## src/rtl/mult_acc_dump_pkg.sv

```systemverilog
// Shared types and sizing helpers for the integrate-and-dump stage.
package mult_acc_pkg;

  // Frame FSM: waiting for the first sample of a frame, or summing inside one.
  typedef enum logic [0:0] {
    IDLE = 1'b0,
    ACC  = 1'b1
  } acc_state_e;

  // Accumulator width that can hold 2^len_w - 1 samples of in_w bits without wrapping.
  function automatic int acc_width(input int in_w, input int len_w);
    return in_w + len_w;
  endfunction

endpackage

```

## src/rtl/mult_acc_dump_if.sv

```systemverilog
// Sample stream in (from the multiplier) and dump stream out.
interface mult_acc_dump_if #(
  parameter int IN_WIDTH  = 16,
  parameter int OUT_WIDTH = 24
);

  logic                        s_valid;
  logic signed [IN_WIDTH-1:0]  s_data;
  logic                        s_ovf;
  logic                        s_sof;

  logic                        m_valid;
  logic signed [OUT_WIDTH-1:0] m_data;
  logic                        m_ovf;

  // Producer of samples / consumer of dumps.
  modport master (
    output s_valid, s_data, s_ovf, s_sof,
    input  m_valid, m_data, m_ovf
  );

  // The integrate-and-dump stage itself.
  modport slave (
    input  s_valid, s_data, s_ovf, s_sof,
    output m_valid, m_data, m_ovf
  );

endinterface

```

## src/rtl/mult_acc_dump_round_sat.sv

```systemverilog
// Registered round-half-up, arithmetic right shift and saturation of a signed value.
// out_ovf carries in_ovf through and is also raised whenever the value was clipped.
module round_sat #(
  parameter int IN_W  = 28,
  parameter int OUT_W = 24,
  parameter int SHIFT = 0
) (
  input  logic                    clk,
  input  logic                    rst_n,
  input  logic                    in_valid,
  input  logic signed [IN_W-1:0]  in_data,
  input  logic                    in_ovf,
  output logic                    out_valid,
  output logic signed [OUT_W-1:0] out_data,
  output logic                    out_ovf
);

  // One guard bit above the input so adding the rounding constant never wraps,
  // and at least OUT_W bits so the clip limits are representable.
  localparam int W      = ((IN_W + 1) > OUT_W) ? (IN_W + 1) : OUT_W;
  localparam int RND_SH = (SHIFT > 0) ? (SHIFT - 1) : 0;

  localparam logic signed [W-1:0] ONE_C = {{(W-1){1'b0}}, 1'b1};
  localparam logic signed [W-1:0] RND_C = (SHIFT > 0) ? (ONE_C <<< RND_SH) : {W{1'b0}};
  localparam logic signed [W-1:0] MAX_C = {{(W-OUT_W+1){1'b0}}, {(OUT_W-1){1'b1}}};
  localparam logic signed [W-1:0] MIN_C = {{(W-OUT_W+1){1'b1}}, {(OUT_W-1){1'b0}}};

  logic signed [W-1:0]     ext_s;
  logic signed [W-1:0]     rnd_s;
  logic signed [W-1:0]     clip_s;
  logic                    sat_s;

  // Sign-extend, add half an LSB of the result, shift, then clip to the output range.
  always_comb begin
    ext_s  = {{(W-IN_W){in_data[IN_W-1]}}, in_data};
    rnd_s  = (ext_s + RND_C) >>> SHIFT;
    clip_s = rnd_s;
    sat_s  = 1'b0;
    if (rnd_s > MAX_C) begin
      clip_s = MAX_C;
      sat_s  = 1'b1;
    end else if (rnd_s < MIN_C) begin
      clip_s = MIN_C;
      sat_s  = 1'b1;
    end else begin
      clip_s = rnd_s;
      sat_s  = 1'b0;
    end
  end

  // Output register: valid follows the input every cycle, payload updates only on valid.
  always_ff @(posedge clk or negedge rst_n) begin
    if (!rst_n) begin
      out_valid <= 1'b0;
      out_data  <= {OUT_W{1'b0}};
      out_ovf   <= 1'b0;
    end else begin
      out_valid <= in_valid;
      if (in_valid) begin
        out_data <= clip_s[OUT_W-1:0];
        out_ovf  <= in_ovf | sat_s;
      end
    end
  end

endmodule

```

## src/rtl/mult_acc_dump.sv

```systemverilog
// Integrate-and-dump after the fixed-point multiplier: sums L samples per frame
// at full precision and emits one rounded, saturated result per frame.
module mult_acc_dump
  import mult_acc_pkg::*;
#(
  parameter int IN_WIDTH  = 16,
  parameter int OUT_WIDTH = 24,
  parameter int LEN_WIDTH = 12,
  parameter int SHIFT     = 0
) (
  input  logic                 clk,
  input  logic                 rst_n,
  input  logic [LEN_WIDTH-1:0] len,
  input  logic                 clr,
  mult_acc_dump_if.slave       bus,
  output logic                 err_ovf,
  output logic                 err_sof
);

  localparam int ACC_W = acc_width(IN_WIDTH, LEN_WIDTH);
  localparam logic [LEN_WIDTH-1:0] ONE_C  = {{(LEN_WIDTH-1){1'b0}}, 1'b1};
  localparam logic [LEN_WIDTH-1:0] ZERO_C = {LEN_WIDTH{1'b0}};

  acc_state_e              state_r;
  logic signed [ACC_W-1:0] acc_r;
  logic [LEN_WIDTH-1:0]    cnt_r;
  logic [LEN_WIDTH-1:0]    len_r;
  logic                    fovf_r;

  logic                    st1_valid_r;
  logic signed [ACC_W-1:0] st1_sum_r;
  logic                    st1_ovf_r;

  logic                    err_sof_r;
  logic                    err_ovf_r;

  logic signed [ACC_W-1:0] data_ext_s;
  logic signed [ACC_W-1:0] sum_s;
  logic [LEN_WIDTH-1:0]    len_eff_s;
  logic [LEN_WIDTH-1:0]    cnt_inc_s;
  logic                    load_s;
  logic                    abort_s;
  logic                    dump_s;
  logic signed [ACC_W-1:0] dump_sum_s;
  logic                    dump_ovf_s;

  // Decide per sample whether it starts a frame, aborts one, or completes one.
  always_comb begin
    data_ext_s = {{LEN_WIDTH{bus.s_data[IN_WIDTH-1]}}, bus.s_data};
    sum_s      = acc_r + data_ext_s;
    len_eff_s  = (len == ZERO_C) ? ONE_C : len;
    cnt_inc_s  = cnt_r + ONE_C;
    load_s     = 1'b0;
    abort_s    = 1'b0;
    dump_s     = 1'b0;
    dump_sum_s = acc_r;
    dump_ovf_s = fovf_r;
    if (bus.s_valid) begin
      if ((state_r == IDLE) || bus.s_sof) begin
        // A start-of-frame inside a frame restarts it from this sample.
        load_s     = 1'b1;
        abort_s    = (state_r == ACC);
        dump_s     = (len_eff_s == ONE_C);
        dump_sum_s = data_ext_s;
        dump_ovf_s = bus.s_ovf;
      end else begin
        dump_s     = (cnt_inc_s == len_r);
        dump_sum_s = sum_s;
        dump_ovf_s = fovf_r | bus.s_ovf;
      end
    end else begin
      load_s = 1'b0;
      dump_s = 1'b0;
    end
  end

  // Frame FSM with counter and accumulator; idle cycles hold everything.
  always_ff @(posedge clk or negedge rst_n) begin
    if (!rst_n) begin
      state_r <= IDLE;
      acc_r   <= {ACC_W{1'b0}};
      cnt_r   <= ZERO_C;
      len_r   <= ZERO_C;
      fovf_r  <= 1'b0;
    end else if (bus.s_valid) begin
      if (dump_s) begin
        state_r <= IDLE;
        acc_r   <= {ACC_W{1'b0}};
        cnt_r   <= ZERO_C;
        fovf_r  <= 1'b0;
        if (load_s) begin
          len_r <= len_eff_s;
        end
      end else if (load_s) begin
        state_r <= ACC;
        acc_r   <= data_ext_s;
        cnt_r   <= ONE_C;
        len_r   <= len_eff_s;
        fovf_r  <= bus.s_ovf;
      end else begin
        state_r <= ACC;
        acc_r   <= sum_s;
        cnt_r   <= cnt_inc_s;
        fovf_r  <= fovf_r | bus.s_ovf;
      end
    end
  end

  // Stage 1 of the dump pipeline: capture the completed sum and its overflow.
  always_ff @(posedge clk or negedge rst_n) begin
    if (!rst_n) begin
      st1_valid_r <= 1'b0;
      st1_sum_r   <= {ACC_W{1'b0}};
      st1_ovf_r   <= 1'b0;
    end else begin
      st1_valid_r <= dump_s;
      if (dump_s) begin
        st1_sum_r <= dump_sum_s;
        st1_ovf_r <= dump_ovf_s;
      end
    end
  end

  // Abort pulse one cycle after the sample that restarted the frame.
  always_ff @(posedge clk or negedge rst_n) begin
    if (!rst_n) begin
      err_sof_r <= 1'b0;
    end else begin
      err_sof_r <= abort_s;
    end
  end

  // Sticky overflow; an overflowing dump wins over a coincident clear.
  always_ff @(posedge clk or negedge rst_n) begin
    if (!rst_n) begin
      err_ovf_r <= 1'b0;
    end else if (bus.m_valid && bus.m_ovf) begin
      err_ovf_r <= 1'b1;
    end else if (clr) begin
      err_ovf_r <= 1'b0;
    end
  end

  assign err_sof = err_sof_r;
  assign err_ovf = err_ovf_r;

  // Stage 2 of the dump pipeline drives the output stream directly.
  round_sat #(
    .IN_W  (ACC_W),
    .OUT_W (OUT_WIDTH),
    .SHIFT (SHIFT)
  ) u_round_sat (
    .clk       (clk),
    .rst_n     (rst_n),
    .in_valid  (st1_valid_r),
    .in_data   (st1_sum_r),
    .in_ovf    (st1_ovf_r),
    .out_valid (bus.m_valid),
    .out_data  (bus.m_data),
    .out_ovf   (bus.m_ovf)
  );

endmodule

```

## src/flat_wrapper.sv

```systemverilog
// flat-port wrapper written by rule: the top's interface ports become plain ports
module mult_acc_dump_flat import mult_acc_pkg::*;
#(
  parameter int IN_WIDTH  = 16,
  parameter int OUT_WIDTH = 24,
  parameter int LEN_WIDTH = 12,
  parameter int SHIFT     = 0
)
  (clk, rst_n, len, clr, err_ovf, err_sof, bus_s_valid, bus_s_data, bus_s_ovf, bus_s_sof, bus_m_valid, bus_m_data, bus_m_ovf);
  mult_acc_dump_if #(.IN_WIDTH(IN_WIDTH), .OUT_WIDTH(OUT_WIDTH)) bus_i ();
  input  logic clk;
  input  logic rst_n;
  input  logic [LEN_WIDTH-1:0] len;
  input  logic clr;
  output logic err_ovf;
  output logic err_sof;
  input wire logic [$bits(bus_i.s_valid)-1:0] bus_s_valid;
  input wire logic [$bits(bus_i.s_data)-1:0] bus_s_data;
  input wire logic [$bits(bus_i.s_ovf)-1:0] bus_s_ovf;
  input wire logic [$bits(bus_i.s_sof)-1:0] bus_s_sof;
  output wire logic [$bits(bus_i.m_valid)-1:0] bus_m_valid;
  output wire logic [$bits(bus_i.m_data)-1:0] bus_m_data;
  output wire logic [$bits(bus_i.m_ovf)-1:0] bus_m_ovf;
  assign bus_i.s_valid = bus_s_valid;
  assign bus_i.s_data = bus_s_data;
  assign bus_i.s_ovf = bus_s_ovf;
  assign bus_i.s_sof = bus_s_sof;
  assign bus_m_valid = bus_i.m_valid;
  assign bus_m_data = bus_i.m_data;
  assign bus_m_ovf = bus_i.m_ovf;
  mult_acc_dump #(.IN_WIDTH(IN_WIDTH), .OUT_WIDTH(OUT_WIDTH), .LEN_WIDTH(LEN_WIDTH), .SHIFT(SHIFT)) u_core (.clk(clk), .rst_n(rst_n), .len(len), .clr(clr), .bus(bus_i), .err_ovf(err_ovf), .err_sof(err_sof));
endmodule
```

## config.mk

```make
export PLATFORM = ihp-sg13g2
export DESIGN_NAME = mult_acc_dump_flat
export DESIGN_NICKNAME = d
export VERILOG_FILES = /design/src/rtl/mult_acc_dump_pkg.sv /design/src/rtl/mult_acc_dump_if.sv /design/src/rtl/mult_acc_dump_round_sat.sv /design/src/rtl/mult_acc_dump.sv /design/src/flat_wrapper.sv
export SDC_FILE = /design/constraint.sdc
export NUM_CORES = 1
export LEC_CHECK = 0
export BUFFER_PORTS_ARGS = -buffer_cell sg13g2_buf_2
export CORE_MARGIN = 20
export CORE_UTILIZATION = 56
export CTS_CLUSTER_DIAMETER = 40
export CTS_CLUSTER_SIZE = 8
export DETAILED_ROUTE_END_ITERATION = 16
export GPL_TIMING_DRIVEN = 0
export PLACE_DENSITY = 0.76
export SLEW_MARGIN = 20
export SYNTH_ARGS = -nofsm -noshare
export SYNTH_HDL_FRONTEND = slang
export SYNTH_SLANG_ARGS = --single-unit
```

## constraint.sdc

```tcl
create_clock -name clk -period 2.3 [get_ports clk]
set_clock_uncertainty 0.15 [all_clocks]
set_input_delay 0.345 -clock clk [delete_from_list [all_inputs] [get_ports clk]]
set_output_delay 0.345 -clock clk [all_outputs]
set_load 0.005 [all_outputs]
```

==> impl_results.md, run 1 <==
* Leak at 581 nW
* Largest cells by area after synthesis: dfrbpq_1 39%, o21ai_1 8.8%, mux2_1 5.2%
* Die Ht at 199 µm
* Rel. slew slack at 83.2%
* Synthesized flop and latch total at 112
* Root Buffer: buf_8
* Worst-margin pin slew at 421 ps
* Post-Route WL at 36.4 mm
* Cell Rows at 41
* Final min period at 2310 ps
* Maximum fanout along the worst path at 7
* Io pins at 62
* Worst EP required at 2340 ps
* Worst setup EP type: flip-flop
* Initial DRC Count at 744
* CTS Hold Bufs at 0
* First-pass DRT Iterations at 5
* RSZ-0062 raised after global routing: true
* Filler cell count at 1,150
* Synth top area share at 38.5%
* Post-synthesis sequential area ratio at 38.5%
* Via count at 8,456
* Worst-path clk slew at 30 ps
* Max-slew violations at 0
* Top FF cell, synth: dfrbpq_1
* Die X at 199 µm
* Synth top cells by count: 138 x o21ai_1, 112 x dfrbpq_1, 86 x nor2_1
* Syn_nets at 1,037
* CP Launch Type: flip-flop
* Failing checks: max-fanout violations, negative setup slack
* Via/cell ratio at 6.87
* Post-route core utilization at 70.7%
* Synth area leader: dfrbpq_1
* Final hold violations at 0
* Synthesis warning total at 1
* # setup viols final at 2
* Core area at 0.0246 mm²
* Worst hold path type: reg -> reg
* Count leader, synth: o21ai_1
* GRT Resource Usage Total at 11.9%
* CTS buffer count at 17
* Clock tree sinks at 112
* GPL Wtd Cong at 0.482
* Area growth, synth to finish at 22.3%
* Setup crit start: u_core.state_r$_DFFE_PN0P_
* Initial antenna violation count at 0
* H-tree levels at 4
* GRT overflow at 0
* Syn_area_per_cell at 14.2 µm²
* Critical path type: reg -> reg
* Tap cells at 0
* Port-buffer cells at 47
* First-pass GRT wire length at 54.3 mm
* Critical Path AT at 2350 ps
* Die Area at 0.0398 mm²
* Layout Nets at 1,267
* Final ANT Viol Nets at 0
* Initial Utilization at 57.8%
* Syn Std Cell Area at 0.0142 mm²
* Cells after Synth at 1,003
* Achievable Freq at 433 MHz
* Reg2Reg Launch Point: u_core.state_r$_DFFE_PN0P_
* Routed WL per cell at 29.6 µm
* Status: finished, violations left
* Netlist cell types at 36
* Tot Pwr at 6.04 mW
* # DRC at 0
* Max-fanout violation count at 1
* Final period utilization at 100%
* Largest net degree at the start of global routing at 17
* Hold path start: u_core.st1_valid_r$_DFF_PN0_
* Maximum vdd drop at 0.00675 V
* Vias in the first global route at 7,993
* Maximum clock insertion buffer count at 2
* Post-DP HPWL at 26.6 mm
* Ant diodes at 0
* CTS tree: done
* Ratio of cells with drive above 1 in the final layout at 15.8%
* Power Density at 347 mW/mm²
* Worst skew pair latency at 300 ps
* Max cap viols at 0
* Final worst slack at -10.6 ps
[metal layers]
layer	routed length [µm]	GRT usage [%]	up-vias
Metal5	105	0	-
Metal3	16800	19.7	432
Metal4	2790	0.518	16
Metal2	16800	28.5	3966
Metal1	-	-	4042
[critical path: stages, from the launching register on]
cell      delay, ps
dfrbpq_1        180
nand2b_1         60
buf_1           160
nor2_2          250
nand3_1         170
nor3_2          160
nand3_1         150
nor3_2          140
buf_8           120
or2_2           100
buf_16           90
buf_16           70
buf_16           80
buf_16           70
nand3_1         150
o21ai_1          70
inv_1            40
[final cells by class]
| class | count | area [µm²] | area share [%] |
|---|---|---|---|
| Buffer | 95 | 985 | 5.66 |
| Clock buffer | 17 | 749 | 4.30 |
| Inverter | 57 | 312 | 1.79 |
| Multi-Input combinational cell | 732 | 7680 | 44.1 |
| Sequential cell | 112 | 5490 | 31.5 |
| Timing Repair Buffer | 218 | 2190 | 12.6 |
[metrics by stage]
step | worst slack [ps] | hold slack, ps | instance area (µm²) | TNS (ps) | instances
3_5_place_dp | -1230 | 46.1 | 15300 | -56700 | 1132
2_1_floorplan | 137 | 41.1 | 14200 | 0 | 1003
5_1_grt | -98.6 | 41.5 | 17400 | -979 | 1231
4_1_cts | -37.2 | 22.3 | 16900 | -111 | 1207
3_3_place_gp | -452 | 44.1 | 14700 | -21990 | 1050
6_report | -10.6 | 51.0 | 17400 | -12.5 | 1231
[timing repair]
| item | CTS | global route |
|---|---|---|
| gates cloned | 0 | 0 |
| gates resized for setup | 63 | 56 |
| setup buffers | 64 | 40 |
| endpoints found under the setup margin | 72 | 68 |
| pin swaps | 22 | 45 |
[kinds of logic after synthesis]
| family | after synthesis | share of synthesized area, % |
|---|---|---|
| flip-flops | 112 | 38.5 |
| AO/OA/AOI/OAI | 298 | 21.0 |
| AND/OR/NAND/NOR | 354 | 22.2 |
| multiplexers | 41 | 5.23 |
| buffers and inverters | 159 | 9.01 |
| XOR/XNOR | 39 | 3.98 |
[sequential cells by signal, summed over array words and instances, names as in the netlist]
register	cells
u_core.state_r	1
u_core.err_sof	1
u_core.len_r	12
u_core.u_round_sat.out_ovf	1
u_core.u_round_sat.out_valid	1
u_core.fovf_r	1
u_core.cnt_r	12
u_core.st1_ovf_r	1
u_core.err_ovf	1
u_core.st1_valid_r	1
u_core.u_round_sat.out_data	24
u_core.acc_r	28
u_core.st1_sum_r	28
[cells in the final DEF, fill, tap and decap left out, types with 8 or more instances in the layout]
cell type  count
nor3_1        26
nand3_1       39
xor2_1        12
buf_4          8
dfrbpq_1     109
buf_16        29
a21oi_2       13
a22oi_1       29
a21o_1        31
xnor2_1       27
and2_1        16
mux2_1        41
inv_1         56
nand2_1       75
buf_2         84
nor2_1        72
buf_1        196
nand4_1       19
a21oi_1       71
and4_1         8
or2_1         12
a221oi_1      15
nor4_2         8
buf_8         13
o21ai_1      138
nor2_2        18
nor2b_1        8
[where the power goes]
part	switching [mW]	internal, mW
Sequential	0.0557	2.83
Clock	0.560	1.04
Combinational	0.926	0.630
Total	1.54	4.50
[path summary, 6_finish.rpt]
kind                                                          endpoint  slack, ps  cells after the start
max in group asynchronous                  u_core.len_r[6]$_DFFE_PN0P_        860                      5
worst max register to register         u_core.st1_sum_r[2]$_DFFE_PN0P_        -10                     16
worst min register to register  u_core.u_round_sat.out_valid$_DFF_PN0_         50                      0
worst max-delay path                   u_core.st1_sum_r[2]$_DFFE_PN0P_        -10                     16
min in group asynchronous                 u_core.acc_r[22]$_DFFE_PN0P_        280                      2
worst min-delay path            u_core.u_round_sat.out_valid$_DFF_PN0_         50                      0
(Power assumes the default switching activity.)
==> run 2: changes to the inputs <==
Clock period 2.3 ns to 1.9 ns, I/O delays scaled along.
==> run 2 against run 1 <==
The run still ends with max-fanout violations, negative setup slack unresolved. Flip-flop and latch count unchanged. Non-clock buffer count up 55. Die area stayed put. Clock-buffer cell count did not move. Combinational power up 33%. Maximum frequency shrank 9.7%. Critical path type unchanged. Largest cell class unchanged. Highest routed layer unchanged.
==> impl_results.md, run 2 (synthesized netlist as in run 1, its figures left out) <==
* # DRC at 0 (unchanged)
* Root Buffer: buf_8
* R2R depth at 15 (-1)
* Achievable Freq at 391 MHz (-9.7%)
* Tot Pwr at 7.57 mW (+25%)
* WP depth at 15 (-1)
* Worst hold path type: in -> reg
* H-tree levels at 4 (unchanged)
* Rel. slew slack at 82.1% (-1.1 points)
* Metal2 wire length at 18.5 mm (+10%)
* GRT Resource Usage Total at 13.2% (+1.3 points)
* Dpl cells at 1,131 (-0.088%)
* Reg2Reg Launch Point: u_core.cnt_r[3]$_DFFE_PN0P_
* Via count at 9,237 (+9.2%)
* Post-route cell area at 0.0188 mm² (+7.8%)
* Metal4 WL post-DR at 5.67 mm (+100%)
* Commonest non-fill, non-tap cell in the layout: buf_1
* Biggest regs: u_core.acc_r: 28 flops, u_core.st1_sum_r: 28 flops, u_core.u_round_sat.out_data: 24 flops
* First-pass DRT Iterations at 4 (-1)
* Leak at 539 nW (-7.2%)
* Top cell by count, worst path: buf_16
* Crit-path cells: nand4_1 > buf_4 > nor2_2 > mux2_1 > o21ai_1 > nand3_1 > nor3_2 > buf_2 > nor2_2 > buf_8 > buf_16 > buf_16 > buf_16 > or4_1 > nand3_1
* Top cell family by delay on the critical path: simple AND/OR/NAND/NOR gates
* Worst setup path end: u_core.st1_sum_r[25]$_DFFE_PN0P_
* Routed WL per cell at 32.9 µm (+11%)
* Worst EP required at 1930 ps (-410 ps)
* Failing checks: max-fanout violations, negative setup slack
* Die Ht at 199 µm (unchanged)
* Status: finished, violations left
* Post-DP Area at 0.0156 mm² (+2.4%)
* Maximum fanout along the worst path at 8 (+1)
* Max cap viols at 0 (unchanged)
* Initial antenna violation count at 0 (unchanged)
* Critical path type: reg -> reg
* Largest net degree at the start of global routing at 17 (unchanged)
* CTS tree: done
* Max-fanout violation count at 1 (unchanged)
* Worst-path clk slew at 30 ps (about the same)
* RSZ-0062 raised after global routing: true
* Final worst slack at -659 ps (-648 ps)
* Buffers & Inverters on Critical Path at 6 (-1)
* Area occupied by multi-input gates at 0.00791 mm² (+3.0%)
* Post-Layout Cell Count at 1,286 (+4.5%)
* Final min period at 2560 ps (+248 ps)
* GPL Wtd Cong at 0.487 (+1.2%)
* CTS buffer count at 17 (unchanged)
* Filler cell count at 986 (-14%)
* GRT overflow at 0 (unchanged)
* Ratio of cells with drive above 1 in the final layout at 20.9% (+5.1 points)
* Initial Utilization at 57.8% (unchanged)
* Tap cells at 0 (unchanged)
* Worst skew pair latency at 300 ps (about the same)
* Final ANT Viol Nets at 0 (unchanged)
* Initial DRC Count at 872 (+17%)
* Max-slew violations at 0 (unchanged)
* Io pins at 62 (unchanged)
* First-pass GRT wire length at 59.8 mm (+10%)
* Post-Route WL at 42.4 mm (+16%)
* Critical Path AT at 2590 ps (+240 ps)
* Crit Reg-Reg Endpoint: u_core.st1_sum_r[25]$_DFFE_PN0P_
* Post-DP HPWL at 27.3 mm (+2.8%)
* Most frequent cells in the layout: 229 x buf_1, 138 x o21ai_1, 103 x dfrbpq_1, 82 x buf_2, 72 x nand2_1
* Vias in the first global route at 8,455 (+5.8%)
* Core area at 0.0246 mm² (unchanged)
* Clock tree sinks at 112 (unchanged)
* Final period utilization at 135% (+34 points)
* Layout Nets at 1,322 (+4.3%)
* Reg2reg setup slack at -660 ps (-650 ps)
* Ant diodes at 0 (unchanged)
* Highest Signal Layer: Metal5
* Maximum vdd drop at 0.00924 V (+37%)
* Worst-margin pin slew at 450 ps (+28.6 ps)
* Place WS at -1840 ps (-616 ps)
* # setup viols final at 72 (+70)
* Port-buffer cells at 47 (unchanged)
* Final TNS setup at -37,300 ps (-37,290 ps)
* Maximum clock insertion buffer count at 2 (unchanged)
* Max incr delay on CP at 220 ps (-30 ps)
* Slowest cell on crit path: dfrbpq_2
* Worst setup EP type: flip-flop
* Setup crit start: u_core.cnt_r[3]$_DFFE_PN0P_
* Area growth, synth to finish at 31.9%
* Die Area at 0.0398 mm² (unchanged)
* DR WL Metal3 at 18.1 mm (+7.6%)
* Final hold violations at 0 (unchanged)
* Die X at 199 µm (unchanged)
* Register area at 0.00550 mm² (+0.20%)
* Via/cell ratio at 7.18 (+4.6%)
* Cell Rows at 41 (unchanged)
* Power Density at 403 mW/mm² (+16%)
* CP Launch Type: flip-flop
==> run 2: timing repair <==
item / 4_1_cts / 5_1_grt
pin swaps: 79 / 46
gates resized for setup: 142 / 61
setup endpoints to repair: 72 / 76
setup buffers: 132 / 42
hold buffers: 1 / 0
hold endpoints to repair: 1 / 0
==> run 2: report_power, final <==
part / internal (mW) / total (mW) / switching [mW]
logic: 0.875 / 2.08 / 1.21
clock network: 1.26 / 1.96 / 0.696
registers: 3.43 / 3.53 / 0.0985
==> run 2: final cells by class <==
type / count / area share [%]
clock buffer: 17 / 3.99
inverter: 57 / 1.68
timing repair buffer: 282 / 17.4
buffer: 86 / 5.38
sequential: 112 / 29.3
multi-input combinational: 732 / 42.2
==> run 2: worst register-to-register path, delay by kind of cell (launching register included) <==
family | cells | stage delay (ps)
buffers and inverters | 6 | 650
flip-flops | 1 | 220
multiplexers | 1 | 190
AND/OR/NAND/NOR | 7 | 1050
AO/OA/AOI/OAI | 1 | 180
==> run 2: routing by layer <==
metal | up-vias | global-route usage, %
Metal3 | 728 | 20.5
Metal5 | - | 0
Metal1 | 4159 | -
Metal4 | 16 | 1.78
Metal2 | 4334 | 32.2
==> run 2: per-stage QoR <==
stage | hold WS (ps) | utilization [%]
2_1_floorplan | 41.1 | -
3_3_place_gp | 44.2 | 61.0
3_5_place_dp | 46.7 | 63.4
4_1_cts | 12.2 | 74.0
5_1_grt | 5.10 | 76.2
6_report | 34.1 | 76.2
==> run 2: how the worst min path moves through the flow <==
stage                            startpoint                                     end  slack [ps]  cells past startpoint
5_1_grt                              len[8]             u_core.len_r[8]$_DFFE_PN0P_           5                      2
2_1_floorplan  u_core.st1_valid_r$_DFF_PN0_  u_core.u_round_sat.out_valid$_DFF_PN0_          40                      0
3_3_place_gp   u_core.st1_valid_r$_DFF_PN0_  u_core.u_round_sat.out_valid$_DFF_PN0_          40                      0
3_5_place_dp   u_core.st1_valid_r$_DFF_PN0_  u_core.u_round_sat.out_valid$_DFF_PN0_          50                      0
4_1_cts                              len[8]             u_core.len_r[8]$_DFFE_PN0P_          10                      2
6_report                             len[8]             u_core.len_r[8]$_DFFE_PN0P_          30                      2
==> run 3: changes to the inputs <==
Settings changed: ABC_AREA set to 1, CORE_UTILIZATION 56 to 54, PLACE_DENSITY 0.76 to 0.75, TNS_END_PERCENT set to 100.
==> run 3 against run 2 <==
The flow still finishes with violations (max-fanout violations, negative setup slack). Non-clock buffer count fell by 69. Critical endpoint is now u_core.st1_sum_r[2]$_DFFE_PN0P_. First-iteration DRC count fell by 29%. Worst hold slack got worse by 14 ps. Combinational power rose by 5%.
==> impl_results.md, run 3 <==
* Status: finished, violations left
* Failing checks: max-fanout violations, negative setup slack
* RSZ-0062 raised after global routing: true
* Tot Pwr at 7.95 mW (+5.0%)
* Largest net degree at the start of global routing at 17 (unchanged)
* Critical path type: reg -> reg
* Die X at 187 µm (-6.5%)
* Die Ht at 187 µm (-6.5%)
* Reg2Reg Launch Point: u_core.acc_r[1]$_DFFE_PN0P_
* Max-fanout violation count at 1 (unchanged)
* Top FF cell, synth: dfrbpq_1
* Top cell by count, worst path: buf_1
* Io pins at 62 (unchanged)
* CP Launch Type: flip-flop
* Layout Nets at 1,089 (-18%)
* Synth top area share at 47.3% (+8.8 points)
* Area occupied by multi-input gates at 0.00530 mm² (-33%)
* Max incr delay on CP at 210 ps (about the same)
* Initial Utilization at 55.2% (-2.6 points)
* Metal2 wire length at 14.0 mm (-24%)
* Syn Std Cell Area at 0.0116 mm² (-19%)
* Achievable Freq at 372 MHz (-4.9%)
* Hold Path Stages at 3 (+1)
* Biggest regs: u_core.acc_r: 28 flops, u_core.st1_sum_r: 28 flops, u_core.u_round_sat.out_data: 24 flops
* Final worst slack at -791 ps (-132 ps)
* Worst-margin pin slew at 366 ps (-83.8 ps)
* Cell Rows at 38 (-7.3%)
* Via/cell ratio at 6.22 (-13%)
* Rel. slew slack at 85.4% (+3.3 points)
* CTS buffer count at 17 (unchanged)
* Maximum clock insertion buffer count at 2 (unchanged)
* Dpl cells at 886 (-22%)
* Post-Layout Cell Count at 1,068 (-17%)
* Worst setup EP type: flip-flop
* Ratio of cells with drive above 1 in the final layout at 22.3% (+1.4 points)
* Via count at 6,638 (-28%)
* Synthesis warning total at 1 (unchanged)
* Largest cells by area after synthesis: dfrbpq_1 47%, nand2_1 7.4%, o21ai_1 6.8%
* Final hold violations at 0 (unchanged)
* # DRC at 0 (unchanged)
* CTS tree: done
* Final min period at 2690 ps (+132 ps)
* Post-synthesis sequential area ratio at 47.3% (+8.8 points)
* Final period utilization at 142% (+6.9 points)
* R2R depth at 28 (+13)
* Metal4 WL post-DR at 3.07 mm (-46%)
* Clock tree sinks at 112 (unchanged)
* Root Buffer: buf_8
* Ant diodes at 0 (unchanged)
* Leak at 487 nW (-9.7%)
* Worst-path clk slew at 30 ps (about the same)
* GRT overflow at 0 (unchanged)
* GPL Wtd Cong at 0.476 (-2.4%)
* Reg2reg setup slack at -790 ps (-130 ps)
* Die Area at 0.0348 mm² (-12%)
* Area growth, synth to finish at 34.6%
* Worst skew pair latency at 310 ps (about the same)
* First-pass DRT Iterations at 5 (+1)
* Count leader, synth: nand2_1
* Initial DRC Count at 615 (-29%)
* Worst EP required at 1950 ps (+20 ps)
* GRT Resource Usage Total at 11.0% (-2.2 points)
* Setup crit start: u_core.acc_r[1]$_DFFE_PN0P_
* Max-slew violations at 0 (unchanged)
* Syn_nets at 806 (-22%)
* Syn_area_per_cell at 15.0 µm² (+5.9%)
* Power Density at 509 mW/mm² (+26%)
* Max cap viols at 0 (unchanged)
* Synth area leader: dfrbpq_1
* Place WS at -915 ps (+929 ps)
* Critical Path AT at 2740 ps (+150 ps)
* Crit Reg-Reg Endpoint: u_core.st1_sum_r[2]$_DFFE_PN0P_
* Cells after Synth at 772 (-23%)
* WHS Endpoint: u_core.len_r[8]$_DFFE_PN0P_
* DR WL Metal3 at 11.7 mm (-35%)
* Initial antenna violation count at 0 (unchanged)
* First-pass GRT wire length at 43.4 mm (-27%)
* Final ANT Viol Nets at 0 (unchanged)
* Netlist cell types at 33 (-8.3%)
* Final TNS setup at -37,090 ps (+207 ps)
* Post-DP HPWL at 18.7 mm (-31%)
* Vias in the first global route at 6,543 (-23%)
* Worst hold path type: in -> reg
* H-tree levels at 4 (unchanged)
* Routed WL per cell at 27.0 µm (-18%)
* Filler cell count at 842 (-15%)
* Commonest non-fill, non-tap cell in the layout: buf_1
* Synth top cells by count: 119 x nand2_1, 112 x dfrbpq_1, 95 x inv_1
* # setup viols final at 72 (unchanged)
* Hold path start: len[8]
* Slowest cell on crit path: dfrbpq_2
* Most frequent cells in the layout: 196 x buf_1, 108 x dfrbpq_1, 106 x nand2_1, 88 x inv_1, 87 x o21ai_1
* Synthesized flop and latch total at 112 (unchanged)
* Core area at 0.0210 mm² (-15%)
* Maximum fanout along the worst path at 3 (-5)
* Tap cells at 0 (unchanged)
* Register area at 0.00549 mm² (-0.16%)
* Maximum vdd drop at 0.00728 V (-21%)
* Post-Route WL at 28.8 mm (-32%)
* Post-route core utilization at 74.3% (-2.0 points)
* Port-buffer cells at 59 (+26%)
[run 3: changes by cell type in the layout (fill, tap and decap cells not counted), moves of 14 or more]
cell	change
nor2_2	-18
nand4_1	-15
nand2_2	+36
and2_1	-14
a21oi_1	-19
inv_1	+34
a21o_1	-21
o21ai_1	-51
nor2_1	-33
nand2_1	+34
buf_1	-33
mux2_1	-34
[run 3: cell families after synthesis]
group | share of synthesized area (%)
AND/OR/NAND/NOR | 19.5
XOR/XNOR | 7.26
AO/OA/AOI/OAI | 16.1
flip-flops | 47.3
buffers and inverters | 8.74
multiplexers | 1.10
[run 3: layout make-up]
class	count	share of cell area, %
timing repair buffer	265	17.9
inverter	100	3.70
clock buffer	32	5.50
multi-input combinational	525	34.0
sequential	112	35.2
buffer	34	3.80
[run 3: critical path: cells and delay by family, from the launching register on]
family                 cells  cell delay, ps
AND/OR/NAND/NOR            2             140
XOR/XNOR                   1             130
AO/OA/AOI/OAI              3             270
flip-flops                 1             210
buffers and inverters     22            1690
[run 3: how the worst max path moves through the flow]
| stage | end | slack, ps | cells after the start |
|---|---|---|---|
| floorplan | u_core.st1_sum_r[27]$_DFFE_PN0P_ | -300 | 27 |
| global placement | u_core.st1_sum_r[24]$_DFFE_PN0P_ | -610 | 28 |
| detailed placement | u_core.acc_r[25]$_DFFE_PN0P_ | -920 | 25 |
| CTS | u_core.st1_sum_r[5]$_DFFE_PN0P_ | -490 | 25 |
| global route | u_core.acc_r[2]$_DFFE_PN0P_ | -910 | 28 |
| finish | u_core.st1_sum_r[2]$_DFFE_PN0P_ | -790 | 28 |
[run 3: power by group]
part	internal [mW]	switching [mW]
clock network	1.35	0.695
registers	3.54	0.183
logic	0.956	1.22
[run 3: layer usage]
layer   global-route usage [%]  vias to the layer above  share of wire, %
Metal1                       -                     3194                 -
Metal2                    28.1                     2993                49
Metal3                    16.2                      443                41
Metal4                    1.28                        8                11
Metal5                       0                        -             0.062
[run 3: metrics by stage]
stage / hold WS, ps / area (µm²)
after floorplan: 41.1 / 11800
after global placement: 44.2 / 12300
after detailed placement: 44.5 / 12700
after CTS: 1.73 / 15300
after global routing: 24.7 / 15600
final: 20.0 / 15600
[run 3: what timing repair did]
item | in CTS | in global routing
endpoints found under the setup margin | 72 | 72
hold endpoints to repair | 2 | 0
gates resized for setup | 81 | 45
hold buffers | 2 | 0
setup buffers | 141 | 31
pin swaps | 42 | 41
